[src/rtl/mips_pkg.sv]
// ============================================================================
// mips_pkg : shared processor definitions (mul/div op codes and FSM states)
// Revision : 1.0
// ============================================================================
`default_nettype none

package mips_pkg;

  typedef enum logic [2:0] {
    OP_NOP   = 3'd0,
    OP_MULT  = 3'd1,
    OP_MULTU = 3'd2,
    OP_DIV   = 3'd3,
    OP_DIVU  = 3'd4,
    OP_MTHI  = 3'd5,
    OP_MTLO  = 3'd6,
    OP_RSVD  = 3'd7
  } md_op_e;

  typedef enum logic [1:0] {
    MD_IDLE = 2'd0,
    MD_MUL  = 2'd1,
    MD_DIV  = 2'd2,
    MD_FIX  = 2'd3
  } md_state_e;

  function automatic logic md_is_signed(input md_op_e op);
    return (op == OP_MULT) || (op == OP_DIV);
  endfunction

endpackage

`default_nettype wire

[src/rtl/b_muldiv_signfix.sv]
// ============================================================================
// b_muldiv_signfix : conditional two's-complement negation (abs in / sign out)
// Revision : 1.0
// ============================================================================
`default_nettype none

module b_muldiv_signfix #(
  parameter int WIDTH = 32
) (
  input  logic [WIDTH-1:0] i_val,
  input  logic             i_neg,
  output logic [WIDTH-1:0] o_val
);

  assign o_val = i_neg ? (~i_val + WIDTH'(1)) : i_val;

endmodule

`default_nettype wire

[src/rtl/b_muldiv.sv]
// ============================================================================
// b_muldiv : iterative HI/LO multiply/divide unit (shift-add / restoring)
// Revision : 1.0
// ============================================================================
`default_nettype none

module b_muldiv
  import mips_pkg::*;
#(
  parameter int WIDTH  = 32,
  parameter int DIV_EN = 1
) (
  input  logic             i_b_muldiv_clk,
  input  logic             i_b_muldiv_rst,
  input  logic             i_b_muldiv_start,
  input  logic [2:0]       i_b_muldiv_op,
  input  logic [WIDTH-1:0] i_b_muldiv_rs,
  input  logic [WIDTH-1:0] i_b_muldiv_rt,
  input  logic             i_b_muldiv_flush,
  output logic             o_b_muldiv_busy,
  output logic             o_b_muldiv_done,
  output logic [WIDTH-1:0] o_b_muldiv_hi,
  output logic [WIDTH-1:0] o_b_muldiv_lo
);

  localparam int            CW     = $clog2(WIDTH + 1);
  localparam logic [CW-1:0] C_LAST = CW'(WIDTH - 1);

  md_state_e        state_q, state_d;
  logic [CW-1:0]    cnt_q, cnt_d;
  logic [WIDTH:0]   acc_hi_q, acc_hi_d;
  logic [WIDTH-1:0] acc_lo_q, acc_lo_d;
  logic [WIDTH-1:0] bmag_q, bmag_d;
  logic [WIDTH-1:0] hi_q, hi_d;
  logic [WIDTH-1:0] lo_q, lo_d;
  logic             neg_lo_q, neg_lo_d;
  logic             neg_hi_q, neg_hi_d;
  logic             is_mul_q, is_mul_d;
  logic             div0_q, div0_d;
  logic             done_q, done_d;

  md_op_e           op;
  logic             a_neg, b_neg;
  logic [WIDTH-1:0] a_abs, b_abs;
  logic [WIDTH:0]   mul_sum;
  logic [WIDTH:0]   div_trial;
  logic [2*WIDTH-1:0] prod_fixed;
  logic [WIDTH-1:0] rem_fixed, quot_fixed;

  assign op    = md_op_e'(i_b_muldiv_op);
  assign a_neg = md_is_signed(op) & i_b_muldiv_rs[WIDTH-1];
  assign b_neg = md_is_signed(op) & i_b_muldiv_rt[WIDTH-1];

  b_muldiv_signfix #(.WIDTH(WIDTH)) u_fix_a (
    .i_val (i_b_muldiv_rs),
    .i_neg (a_neg),
    .o_val (a_abs)
  );

  b_muldiv_signfix #(.WIDTH(WIDTH)) u_fix_b (
    .i_val (i_b_muldiv_rt),
    .i_neg (b_neg),
    .o_val (b_abs)
  );

  // Product sign must be applied across the full double-width result.
  b_muldiv_signfix #(.WIDTH(2 * WIDTH)) u_fix_prod (
    .i_val ({acc_hi_q[WIDTH-1:0], acc_lo_q}),
    .i_neg (neg_lo_q),
    .o_val (prod_fixed)
  );

  b_muldiv_signfix #(.WIDTH(WIDTH)) u_fix_rem (
    .i_val (acc_hi_q[WIDTH-1:0]),
    .i_neg (neg_hi_q),
    .o_val (rem_fixed)
  );

  b_muldiv_signfix #(.WIDTH(WIDTH)) u_fix_quot (
    .i_val (acc_lo_q),
    .i_neg (neg_lo_q),
    .o_val (quot_fixed)
  );

  // acc_hi holds the running partial product (MUL) or partial remainder (DIV);
  // acc_lo holds the multiplier / dividend bits being consumed.
  assign mul_sum   = acc_hi_q + ({1'b0, bmag_q} & {(WIDTH + 1){acc_lo_q[0]}});
  assign div_trial = {acc_hi_q[WIDTH-1:0], acc_lo_q[WIDTH-1]} - {1'b0, bmag_q};

  always_comb begin
    state_d  = state_q;
    cnt_d    = cnt_q;
    acc_hi_d = acc_hi_q;
    acc_lo_d = acc_lo_q;
    bmag_d   = bmag_q;
    hi_d     = hi_q;
    lo_d     = lo_q;
    neg_lo_d = neg_lo_q;
    neg_hi_d = neg_hi_q;
    is_mul_d = is_mul_q;
    div0_d   = div0_q;
    done_d   = 1'b0;

    case (state_q)
      MD_IDLE: begin
        if (i_b_muldiv_start) begin
          case (op)
            OP_MULT, OP_MULTU: begin
              state_d  = MD_MUL;
              cnt_d    = '0;
              acc_hi_d = '0;
              acc_lo_d = a_abs;
              bmag_d   = b_abs;
              neg_lo_d = a_neg ^ b_neg;
              neg_hi_d = 1'b0;
              is_mul_d = 1'b1;
              div0_d   = 1'b0;
            end
            OP_DIV, OP_DIVU: begin
              if (DIV_EN != 0) begin
                cnt_d    = '0;
                bmag_d   = b_abs;
                neg_lo_d = a_neg ^ b_neg;
                neg_hi_d = a_neg;
                is_mul_d = 1'b0;
                // Divide-by-zero parks the dividend as the remainder and
                // skips iteration; FIX restores its sign.
                if (b_abs == '0) begin
                  state_d  = MD_FIX;
                  div0_d   = 1'b1;
                  acc_hi_d = {1'b0, a_abs};
                  acc_lo_d = '0;
                end else begin
                  state_d  = MD_DIV;
                  div0_d   = 1'b0;
                  acc_hi_d = '0;
                  acc_lo_d = a_abs;
                end
              end
            end
            OP_MTHI: begin
              hi_d   = i_b_muldiv_rs;
              done_d = 1'b1;
            end
            OP_MTLO: begin
              lo_d   = i_b_muldiv_rs;
              done_d = 1'b1;
            end
            default: ;
          endcase
        end
      end

      MD_MUL: begin
        if (i_b_muldiv_flush) begin
          state_d = MD_IDLE;
        end else begin
          acc_hi_d = {1'b0, mul_sum[WIDTH:1]};
          acc_lo_d = {mul_sum[0], acc_lo_q[WIDTH-1:1]};
          cnt_d    = cnt_q + CW'(1);
          if (cnt_q == C_LAST) begin
            state_d = MD_FIX;
          end
        end
      end

      MD_DIV: begin
        if (i_b_muldiv_flush) begin
          state_d = MD_IDLE;
        end else begin
          if (!div_trial[WIDTH]) begin
            acc_hi_d = {1'b0, div_trial[WIDTH-1:0]};
            acc_lo_d = {acc_lo_q[WIDTH-2:0], 1'b1};
          end else begin
            acc_hi_d = {acc_hi_q[WIDTH-1:0], acc_lo_q[WIDTH-1]};
            acc_lo_d = {acc_lo_q[WIDTH-2:0], 1'b0};
          end
          cnt_d = cnt_q + CW'(1);
          if (cnt_q == C_LAST) begin
            state_d = MD_FIX;
          end
        end
      end

      MD_FIX: begin
        state_d = MD_IDLE;
        if (!i_b_muldiv_flush) begin
          done_d = 1'b1;
          if (is_mul_q) begin
            hi_d = prod_fixed[2*WIDTH-1:WIDTH];
            lo_d = prod_fixed[WIDTH-1:0];
          end else begin
            hi_d = rem_fixed;
            lo_d = div0_q ? '1 : quot_fixed;
          end
        end
      end

      default: state_d = MD_IDLE;
    endcase
  end

  always_ff @(posedge i_b_muldiv_clk) begin
    if (i_b_muldiv_rst) begin
      state_q  <= MD_IDLE;
      cnt_q    <= '0;
      acc_hi_q <= '0;
      acc_lo_q <= '0;
      bmag_q   <= '0;
      hi_q     <= '0;
      lo_q     <= '0;
      neg_lo_q <= 1'b0;
      neg_hi_q <= 1'b0;
      is_mul_q <= 1'b0;
      div0_q   <= 1'b0;
      done_q   <= 1'b0;
    end else begin
      state_q  <= state_d;
      cnt_q    <= cnt_d;
      acc_hi_q <= acc_hi_d;
      acc_lo_q <= acc_lo_d;
      bmag_q   <= bmag_d;
      hi_q     <= hi_d;
      lo_q     <= lo_d;
      neg_lo_q <= neg_lo_d;
      neg_hi_q <= neg_hi_d;
      is_mul_q <= is_mul_d;
      div0_q   <= div0_d;
      done_q   <= done_d;
    end
  end

  assign o_b_muldiv_busy = (state_q != MD_IDLE);
  assign o_b_muldiv_done = done_q;
  assign o_b_muldiv_hi   = hi_q;
  assign o_b_muldiv_lo   = lo_q;

endmodule

`default_nettype wire

[config.mk]
export PLATFORM = ihp-sg13g2
export DESIGN_NAME = b_muldiv
export DESIGN_NICKNAME = d
export VERILOG_FILES = /design/src/rtl/mips_pkg.sv /design/src/rtl/b_muldiv_signfix.sv /design/src/rtl/b_muldiv.sv
export SDC_FILE = /design/constraint.sdc
export NUM_CORES = 1
export LEC_CHECK = 0
export BUFFER_PORTS_ARGS = -buffer_cell sg13g2_buf_2
export CAP_MARGIN = 5
export CELL_PAD_IN_SITES_DETAIL_PLACEMENT = 2
export CELL_PAD_IN_SITES_GLOBAL_PLACEMENT = 2
export CORE_AREA = 18 18 289 292
export CTS_BUF_LIST = sg13g2_buf_8
export DETAILED_ROUTE_END_ITERATION = 6
export DIE_AREA = 0 0 307 310
export PLACE_DENSITY = 0.95
export SETUP_SLACK_MARGIN = 0.3
export SYNTH_ARGS = -nofsm -noshare
export SYNTH_HDL_FRONTEND = slang
export SYNTH_SLANG_ARGS = --single-unit
export TNS_END_PERCENT = 1
[constraint.sdc]
create_clock -name i_b_muldiv_clk -period 7.6 [get_ports i_b_muldiv_clk]
set_input_delay 1.52 -clock i_b_muldiv_clk [delete_from_list [all_inputs] [get_ports i_b_muldiv_clk]]
set_output_delay 1.52 -clock i_b_muldiv_clk [all_outputs]
set_load 0.02 [all_outputs]
==> results of run 1 <==
## routing by layer
| layer | global-route usage [%] | wire length [um] | vias to the layer above |
|---|---|---|---|
| Metal5 | 0 | 274 | - |
| Metal4 | 2.40 | 14300 | 31 |
| Metal3 | 21.0 | 44500 | 1604 |
| Metal2 | 42.8 | 59500 | 10500 |
| Metal1 | - | - | 8961 |
## worst max-delay path, stage by stage
cell and delay (ns):
buf_2 0.08, nor4_2 0.18, and4_1 0.26, nand4_1 0.23, nor4_2 0.31, nand4_1 0.46, nor4_1 0.67, buf_1 0.37
a22oi_1 0.12, nor2_1 0.09, o21ai_1 0.06, a221oi_1 0.21
## path summary, 6_finish.rpt
kind / end / slack (ns) / cells past startpoint
worst max-delay path: acc_hi_q[18] / 3.19 / 12
worst min-delay path: o_b_muldiv_hi[0] / 0.30 / 2
worst max register to register: acc_hi_q[2] / 3.44 / 16
worst min register to register: o_b_muldiv_hi[0] / 0.30 / 2
## Yosys cell counts, drive strengths merged (35+ instances only)
cell    instances
a21oi         266
a221oi        102
a22oi          61
and2           53
buf           345
dfrbpq        174
inv            95
nand2         216
nand2b         55
nand3          78
nor2          311
nor2b          45
nor3           80
o21ai         198
or2            35
xnor2         165
xor2           62
## final cells by class
class | count | area share [%]
multi-input combinational | 1886 | 56.3
sequential | 174 | 25.7
timing repair buffer | 370 | 8.85
tie | 174 | 3.81
clock buffer | 49 | 3.49
inverter | 95 | 1.56
clock inverter | 14 | 0.230
## power by group
group	switching [uW]	internal, uW
logic	2070	928
registers	218	1570
clock network	350	479
## cells by family after synthesis
family / count (synthesis) / synth area share (%)
AO/OA/AOI/OAI: 652 / 21.9
XOR/XNOR: 227 / 10.8
buffers and inverters: 440 / 10.8
flip-flops: 174 / 28.0
multiplexers: 5 / 0.298
other: 1 / 0.0238
AND/OR/NAND/NOR: 1002 / 28.2
## state kept, by name, indices dropped and copies added, names as in the netlist
name and count:
acc_hi_q 33, acc_lo_q 32, bmag_q 32, cnt_q 6, div0_q 1, is_mul_q 1, neg_hi_q 1, neg_lo_q 1
o_b_muldiv_done 1, o_b_muldiv_hi 32, o_b_muldiv_lo 32, state_q 2
## stage by stage
step	area, um^2	hold WS (ns)	power, uW
finish	33100	0.298	5610
global route	33100	0.313	5870
CTS	33100	0.300	5500
detailed placement	31900	0.292	4510
global placement	31900	0.284	4310
floorplan	31700	0.271	3660
==> metrics, run 1 <==
outcome complete, but fails checks; failing checks max-fanout violations; worst-path maximum fanout 7; Rel. slew slack 69.3%; Pwr per Cell Area between 150 and 200 mW/mm^2; HP Class flop to flop; reg2reg start bmag_q[19]; VDD IR max 4.60 mV; # rows between 70 and 80; routed via count about 21000; Post-Layout Cell Count 2762; Arr. time, crit path 4.58 ns; Setup Buffers After CTS 0; max-slew violation count 0; violation count after the first detailed-route iteration roughly 2300; gp weighted congestion roughly 0.53; CP Class input port to flop; Buffers on Ports between 100 and 150; max-fanout violation count 1; max-capacitance violation count 0; Final Hold Viols 0; FF+latch area roughly 0.0085 mm^2; Setup crit start kind input port; Remaining DRCs 0; Avg Inst Size Synth around 12 um^2; I/O pins ~140; RSZ-0062 raised after global routing no; starting density of the core a little over 40%; vias in the first global route just over 20000; Top FF cell, synth dfrbpq_1; filler instances between 5000 and 6000; Cell variety after synth 34; Post-CTS Resized 0; clock latency at the later pin of the worst-skew pair 0.34 ns; fin crit share roughly 58%; Root Driver buf_8; fin util around 45%; Ys Warns 1; Cells after DPL 2699; area share of the largest cell type after synthesis roughly 28%; first-pass GRT wire length around 170000 um; CTS buffer count 49; Static Leak between 2 and 3 uW; Multi-input gate area 0.0187 mm^2; Clock Path Buffers 3; synthesized flop and latch total roughly 170; HPWL after DPL around 85000 um; final wirelength approximately 120000 um; CP endpoint kind flop; Hold Buf Count CTS 0; die height ~310 um; area of the mapped netlist slightly above 0.03 mm^2; largest net degree at the start of global routing 17; slack of the critical path ~3.2 ns; die width between 300 and 400 um; DP Worst Slack around 3.0 ns; most common cell after layout, fill and taps aside nor2_1; Vias/cell approximately 7.6; CTS tree done; grt total ovfl 0; maximum clock rate about 230 MHz; Worst-Margin Slew slightly below 0.8 ns; TAP cells 0; clock skew 0.0163 ns; commonest cells after routing, fill and taps aside nor2_1 (310), a21oi_1 (264), buf_1 (234), nand2_1 (215), o21ai_1 (198); Yosys top cell by area dfrbpq_1; CP Data Required Time 7.77 ns; post-synthesis sequential area ratio roughly 28%; Tmin final around 4.4 ns; fin nets 2821; Clock Sinks 174; most area-consuming cells after synthesis dfrbpq_1 (28%), a21oi_1 (7.9%), xnor2_1 (7.9%); core area roughly 0.074 mm^2; ANT nets after route 0; Area Growth Syn to Fin 8.70%; setup violators final 0; clk slew on worst S/H paths about 0.04 ns; Die Footprint between 0.09 and 0.1 mm^2; Fin Setup TNS 0 ns; layout cell share with drive strength beyond 1 7.06%; min-delay src o_b_muldiv_hi[0]; Synth Instances between 2000 and 3000; TritonRoute pass-1 iters 5; GRT Resource Usage Total roughly 16%; H-tree depth 5; DR WL/cell about 43 um; initial antenna violation count 0; Setup crit start i_b_muldiv_rt[0]; ant diodes 0
Note: power is estimated with default switching activity, not from simulation.
==> run 2: changes to the inputs <==
Settings changed: CORE_AREA 18 18 289 292 to 18 18 299 302, DIE_AREA 0 0 307 310 to 0 0 317 320, PLACE_DENSITY 0.95 to 0.9.
Clock period 7.6 ns to 4.6 ns, I/O delays scaled along.
==> run 2 against run 1 <==
The run still ends with max-fanout violations unresolved. Clock skew grew 0.0047 ns. Cell count grew 0.22%. Power grew 59%. First-iteration DRC count shrank 35%. Critical endpoint is now acc_hi_q[4]. Largest power group unchanged. Highest routed layer unchanged.
==> metrics, run 2 (synthesized netlist as in run 1, its figures left out) <==
outcome complete, but fails checks; failing checks max-fanout violations; Fin Setup TNS 0 ns; fin nets 2827; Top delay family on crit path simple AND/OR/NAND/NOR gates; CP Data Required Time between 4 and 5 ns; Net Sw Frac between 40 and 50%; filler instances 5569; setup violators final 0; reg2reg start acc_hi_q[1]; CP Buf/Inv Count 4; CP Class input port to flop; RR Endpoint acc_hi_q[4]; largest net degree at the start of global routing 17; CP Cell Sequence buf_2, nor4_2, and4_1, nand4_1, nor4_2, and4_1, nand2_2, nor4_2, buf_2, buf_1, buf_1, a221oi_1, nor2_1; fin util about 42%; HP Class flop to flop; ANT nets after route 0; fin crit share 76.4%; Setup crit start i_b_muldiv_rt[0]; Vias/cell slightly below 7; initial antenna violation count 0; clk slew on worst S/H paths 0.03 ns; slack of the critical path around 1.1 ns; critical path depth 13; max-fanout violation count 1; clock latency at the later pin of the worst-skew pair 0.34 ns; part of the power in registers ~33%; ant diodes 0; max-capacitance violation count 0; Tmin final between 3 and 4 ns; HPWL after DPL 80500 um; design area 0.0332 mm^2; Max stage delay on crit path between 0.3 and 0.4 ns; I/O pins about 140; Largest register FFs 33; Top reg by flops acc_hi_q; starting density of the core around 39%; Logic pwr share a little over half; Critical Path Sink acc_hi_q[4]; Worst-Margin Slew approximately 0.66 ns; Internal Pwr Total 4920 uW; CTS tree done; CP endpoint kind flop; Top Metal Used Metal5; grt total ovfl 0; maximum clock rate approximately 280 MHz; most common cell after layout, fill and taps aside nor2_1; Post-CTS Resized 0; TAP cells 0; Setup crit start kind input port; core area ~0.078 mm^2; violation count after the first detailed-route iteration around 1500; # rows 74; Remaining DRCs 0; max-slew violation count 0; worst-path maximum fanout 8; final wirelength roughly 100000 um; Arr. time, crit path 3.72 ns; Setup Buffers After CTS 0; GRT Resource Usage Total about an eighth; clock skew roughly 0.021 ns; RSZ-0062 raised after global routing no; Clock Path Buffers 3; Die Footprint around 0.10 mm^2; Psw 3990 uW; Final Hold Viols 0; routed via count 19200; vias in the first global route roughly 20000; Root Driver buf_8; VDD IR max around 8 mV; Rel. slew slack approximately three quarters; clock network power share 14.9%; TritonRoute pass-1 iters 5; Clock Sinks 174; path depth of the worst reg2reg path 14; DP Worst Slack about 0.8 ns; DR WL/cell between 30 and 40 um; worst reg2reg setup slack about 1.3 ns; Metal4 wire length around 6800 um; hold path cells 2; H-tree depth 5; crit path max-delay cell type nor4_2; most used cell along the critical path nor4_2; layout cell share with drive strength beyond 1 under 10%; Buffers on Ports about 140; Area Growth Syn to Fin 8.84%; die height ~320 um; wl on Metal2 54500 um; die width between 300 and 400 um; Metal3 wire len 40400 um; first-pass GRT wire length ~150000 um; hold slack final roughly 0.30 ns; Pwr per Cell Area approximately 270 mW/mm^2; placed instance area 0.0319 mm^2; Multi-input gate area approximately 0.019 mm^2; CTS buffer count approximately 50; commonest cells after routing, fill and taps aside nor2_1 (310), a21oi_1 (264), buf_1 (239), nand2_1 (215), o21ai_1 (198); gp weighted congestion slightly above 0.5; Hold Buf Count CTS 0; Static Leak ~2.9 uW; FF+latch area ~0.0085 mm^2
==> run 2: worst min-delay path by stage <==
stage | slack (ns) | from | end
final | 0.30 | o_b_muldiv_hi[0] | o_b_muldiv_hi[0]
after global routing | 0.32 | o_b_muldiv_hi[0] | o_b_muldiv_hi[0]
after CTS | 0.30 | o_b_muldiv_hi[4] | o_b_muldiv_hi[4]
after detailed placement | 0.29 | o_b_muldiv_hi[2] | o_b_muldiv_hi[2]
after global placement | 0.29 | o_b_muldiv_hi[24] | o_b_muldiv_hi[24]
after floorplan | 0.27 | neg_hi_q | neg_hi_q
==> run 2: worst reg2reg max path, stage by stage (launching register included) <==
cell      delay, ns
dfrbpq_1       0.28
inv_1          0.12
a221oi_1       0.36
nor4_1         0.12
a221oi_1       0.29
a221oi_1       0.22
nor4_1         0.25
a221oi_1       0.12
o21ai_1        0.34
buf_1          0.24
buf_1          0.20
nand3_1        0.13
xnor2_1        0.14
a221oi_1       0.25
nor2_1         0.08
==> run 2: cell type report <==
cell class              count  area share [%]
clock buffers              49            3.48
tie cells                 174            3.81
multi-input cells        1886            56.3
flip-flops and latches    174            25.7
inverters                  95            1.56
clock inverters            14           0.230
repair buffers            376            8.97
==> run 2: power by group through the flow <==
stage / registers, uW / logic [uW] / clock network (uW)
global route: 2950 / 5080 / 1400
finish: 2920 / 4670 / 1330
detailed placement: 2920 / 4490 / 0
global placement: 2910 / 4260 / 0
CTS: 2910 / 4590 / 1330
floorplan: 2740 / 3310 / 0
==> run 2: through the flow <==
stage               cells  total power (uW)
floorplan            2674              6050
global placement     2705              7170
detailed placement   2705              7410
CTS                  2768              8830
global route         2768              9430
finish               2768              8920
==> run 2: metal layers <==
| metal | track usage (%) | vias up |
|---|---|---|
| Metal1 | - | 8971 |
| Metal5 | 0 | - |
| Metal2 | 34.6 | 9370 |
| Metal3 | 18.4 | 846 |
| Metal4 | 0.801 | 22 |
==> run 3: changes to the inputs <==
Settings changed: CORE_AREA 18 18 299 302 to 18 18 315 318, DIE_AREA 0 0 317 320 to 0 0 333 336, PLACE_DENSITY 0.9 to 0.86.
Clock period 4.6 ns to 3.2 ns, I/O delays scaled along.
==> run 3 against run 2 <==
The flow still finishes with violations (max-fanout violations). Clock-buffer cell count did not move. First-iteration DRC count fell by 6.5%. Worst setup slack got worse by 0.73 ns. Non-clock buffer count rose by 59. Hold slack improved by 0.0038 ns. Register-to-register slack got worse by 0.96 ns. Sequential power rose by 44%. Core utilization fell by 4.2 points. Cell count rose by 2.1%. Sequential cell count did not move. Cell area rose by 1.9%. Largest power group unchanged.
==> metrics, run 3 (synthesized netlist as in run 1, its figures left out) <==
Largest register FFs 33; ant diodes 0; starting density of the core 34.4%; Static Leak approximately 3.5 uW; largest net degree at the start of global routing 17; Clock Path Buffers 3; Post-Layout Cell Count about 2800; Fin Setup TNS 0 ns; TritonRoute pass-1 iters 5; I/O pins between 100 and 150; max-capacitance violation count 0; commonest cells after routing, fill and taps aside nor2_1 (310), buf_1 (268), a21oi_1 (263), nand2_1 (214), o21ai_1 (198); fin nets 2886; clk slew on worst S/H paths about 0.03 ns; die width roughly 330 um; part of the power in registers approximately a third; CP Buf/Inv Count 1; min-delay src o_b_muldiv_hi[12]; DP Worst Slack 0.0879 ns; clock skew 0.00881 ns; Rel. slew slack 79.9%; ANT nets after route 0; TAP cells 0; CP Class flop to flop; gp weighted congestion ~0.54; GRT Resource Usage Total 11.6%; Internal Pwr Total 7270 uW; reg2reg start acc_hi_q[24]; HPWL after DPL about 82000 um; violation count after the first detailed-route iteration ~1400; Top reg by flops acc_hi_q; core area 0.0886 mm^2; Area Growth Syn to Fin 10.9%; layout cell share with drive strength beyond 1 under 10%; first-pass GRT wire length about 150000 um; CP endpoint kind flop; CTS buffer count 49; most common cell after layout, fill and taps aside nor2_1; Max stage delay on crit path between 0.3 and 0.4 ns; maximum clock rate 352 MHz; clock latency at the later pin of the worst-skew pair around 0.33 ns; outcome complete, but fails checks; Net Sw Frac 44.2%; VDD IR max roughly 9 mV; Die Footprint 0.112 mm^2; filler instances between 6000 and 7000; CP Data Required Time approximately 3.3 ns; Buffers on Ports 136; # rows a little under 80; DR WL/cell between 30 and 40 um; slack of the critical path approximately 0.36 ns; die height ~340 um; Setup crit start acc_hi_q[24]; Psw around 5800 uW; Remaining DRCs 0; RSZ-0062 raised after global routing yes; worst reg2reg setup slack between 0.3 and 0.4 ns; CP Cell Sequence nor2b_1, o21ai_1, nand3_1, nand4_1, nand4_1, o21ai_1, a221oi_1, o21ai_1, buf_2, and2_1, and3_1, o21ai_1, a221oi_1; Cells after DPL ~2800; Final Hold Viols 0; H-tree depth 5; setup violators final 0; HP Class flop to flop; Worst-Margin Slew about 0.50 ns; crit path max-delay cell type nand4_1; CTS tree done; Clock Sinks about 170; max-slew violation count 0; routed via count between 15000 and 20000; most used cell along the critical path o21ai_1; Top delay family on crit path simple AND/OR/NAND/NOR gates; Power Total 13000 uW; vias in the first global route 19400; initial antenna violation count 0; grt total ovfl 0; clock network power share roughly 15%; Arr. time, crit path between 2 and 3 ns; Pwr per Cell Area 386 mW/mm^2; max-fanout violation count 1; failing checks max-fanout violations; final wirelength slightly above 100000 um; Vias/cell a little under 7; fin crit share around nine tenths; worst-path maximum fanout 7; Hold Buf Count CTS 0; fin util 38.2%; Tmin final roughly 2.8 ns; Root Driver buf_8; Logic pwr share 53.1%; Setup crit start kind flop
run 3: cell types whose count changed in the layout (fill, tap and decap cells not counted), sizes merged:
| cell | previous run | this run |
|---|---|---|
| buf | 425 | 484 |
run 3: power by group through the flow:
stage | combinational, uW | clock (uW) | sequential, uW
floorplan | 4760 | 0 | 3940
global placement | 6350 | 0 | 4190
detailed placement | 6650 | 0 | 4210
CTS | 6730 | 1910 | 4190
global route | 7530 | 2010 | 4250
finish | 6930 | 1920 | 4200
run 3: cell type report:
cell class	count	area (um^2)	area share (%)
multi-input combinational	1886	18700	55.4
tie	174	1260	3.74
inverter	95	517	1.53
clock buffer	49	1160	3.42
clock inverter	14	76.2	0.225
sequential	174	8520	25.2
timing repair buffer	435	3550	10.5
run 3: tightest hold or removal path: cells and delay by family (launching register included):
family	cells	cell delay, ns
compound gates	1	0.05
flops	1	0.18
simple gates	1	0.04
run 3: through the flow:
step | cell area, um^2 | hold slack (ns)
4_1_cts | 33700 | 0.305
5_1_grt | 33800 | 0.319
3_3_place_gp | 32400 | 0.285
3_5_place_dp | 32400 | 0.294
2_1_floorplan | 31700 | 0.271
6_report | 33800 | 0.303
run 3: metal layers:
metal | wire [um] | vias to the layer above | global-route usage, % | share of wire [%]
Metal5 | 85 | - | 0 | 0.084
Metal4 | 4890 | 7 | 0.467 | 4.8
Metal3 | 40300 | 683 | 16.5 | 40
Metal2 | 55900 | 9284 | 31.1 | 55
Metal1 | - | 9067 | - | -
run 3: path summary, 6_finish.rpt:
path / to / cells past startpoint
min reg2reg: o_b_muldiv_hi[12] / 2
max reg2reg: acc_hi_q[9] / 13
max: acc_hi_q[9] / 13
min: o_b_muldiv_hi[12] / 2
run 3: timing repair:
item / in CTS / in global routing
cloned: 0 / 0
setup buffers: 1 / 10
endpoints found under the hold margin: 0 / 0
gates resized for setup: 1 / 7
setup endpoints to repair: 1 / 39
pin swaps: 2 / 10
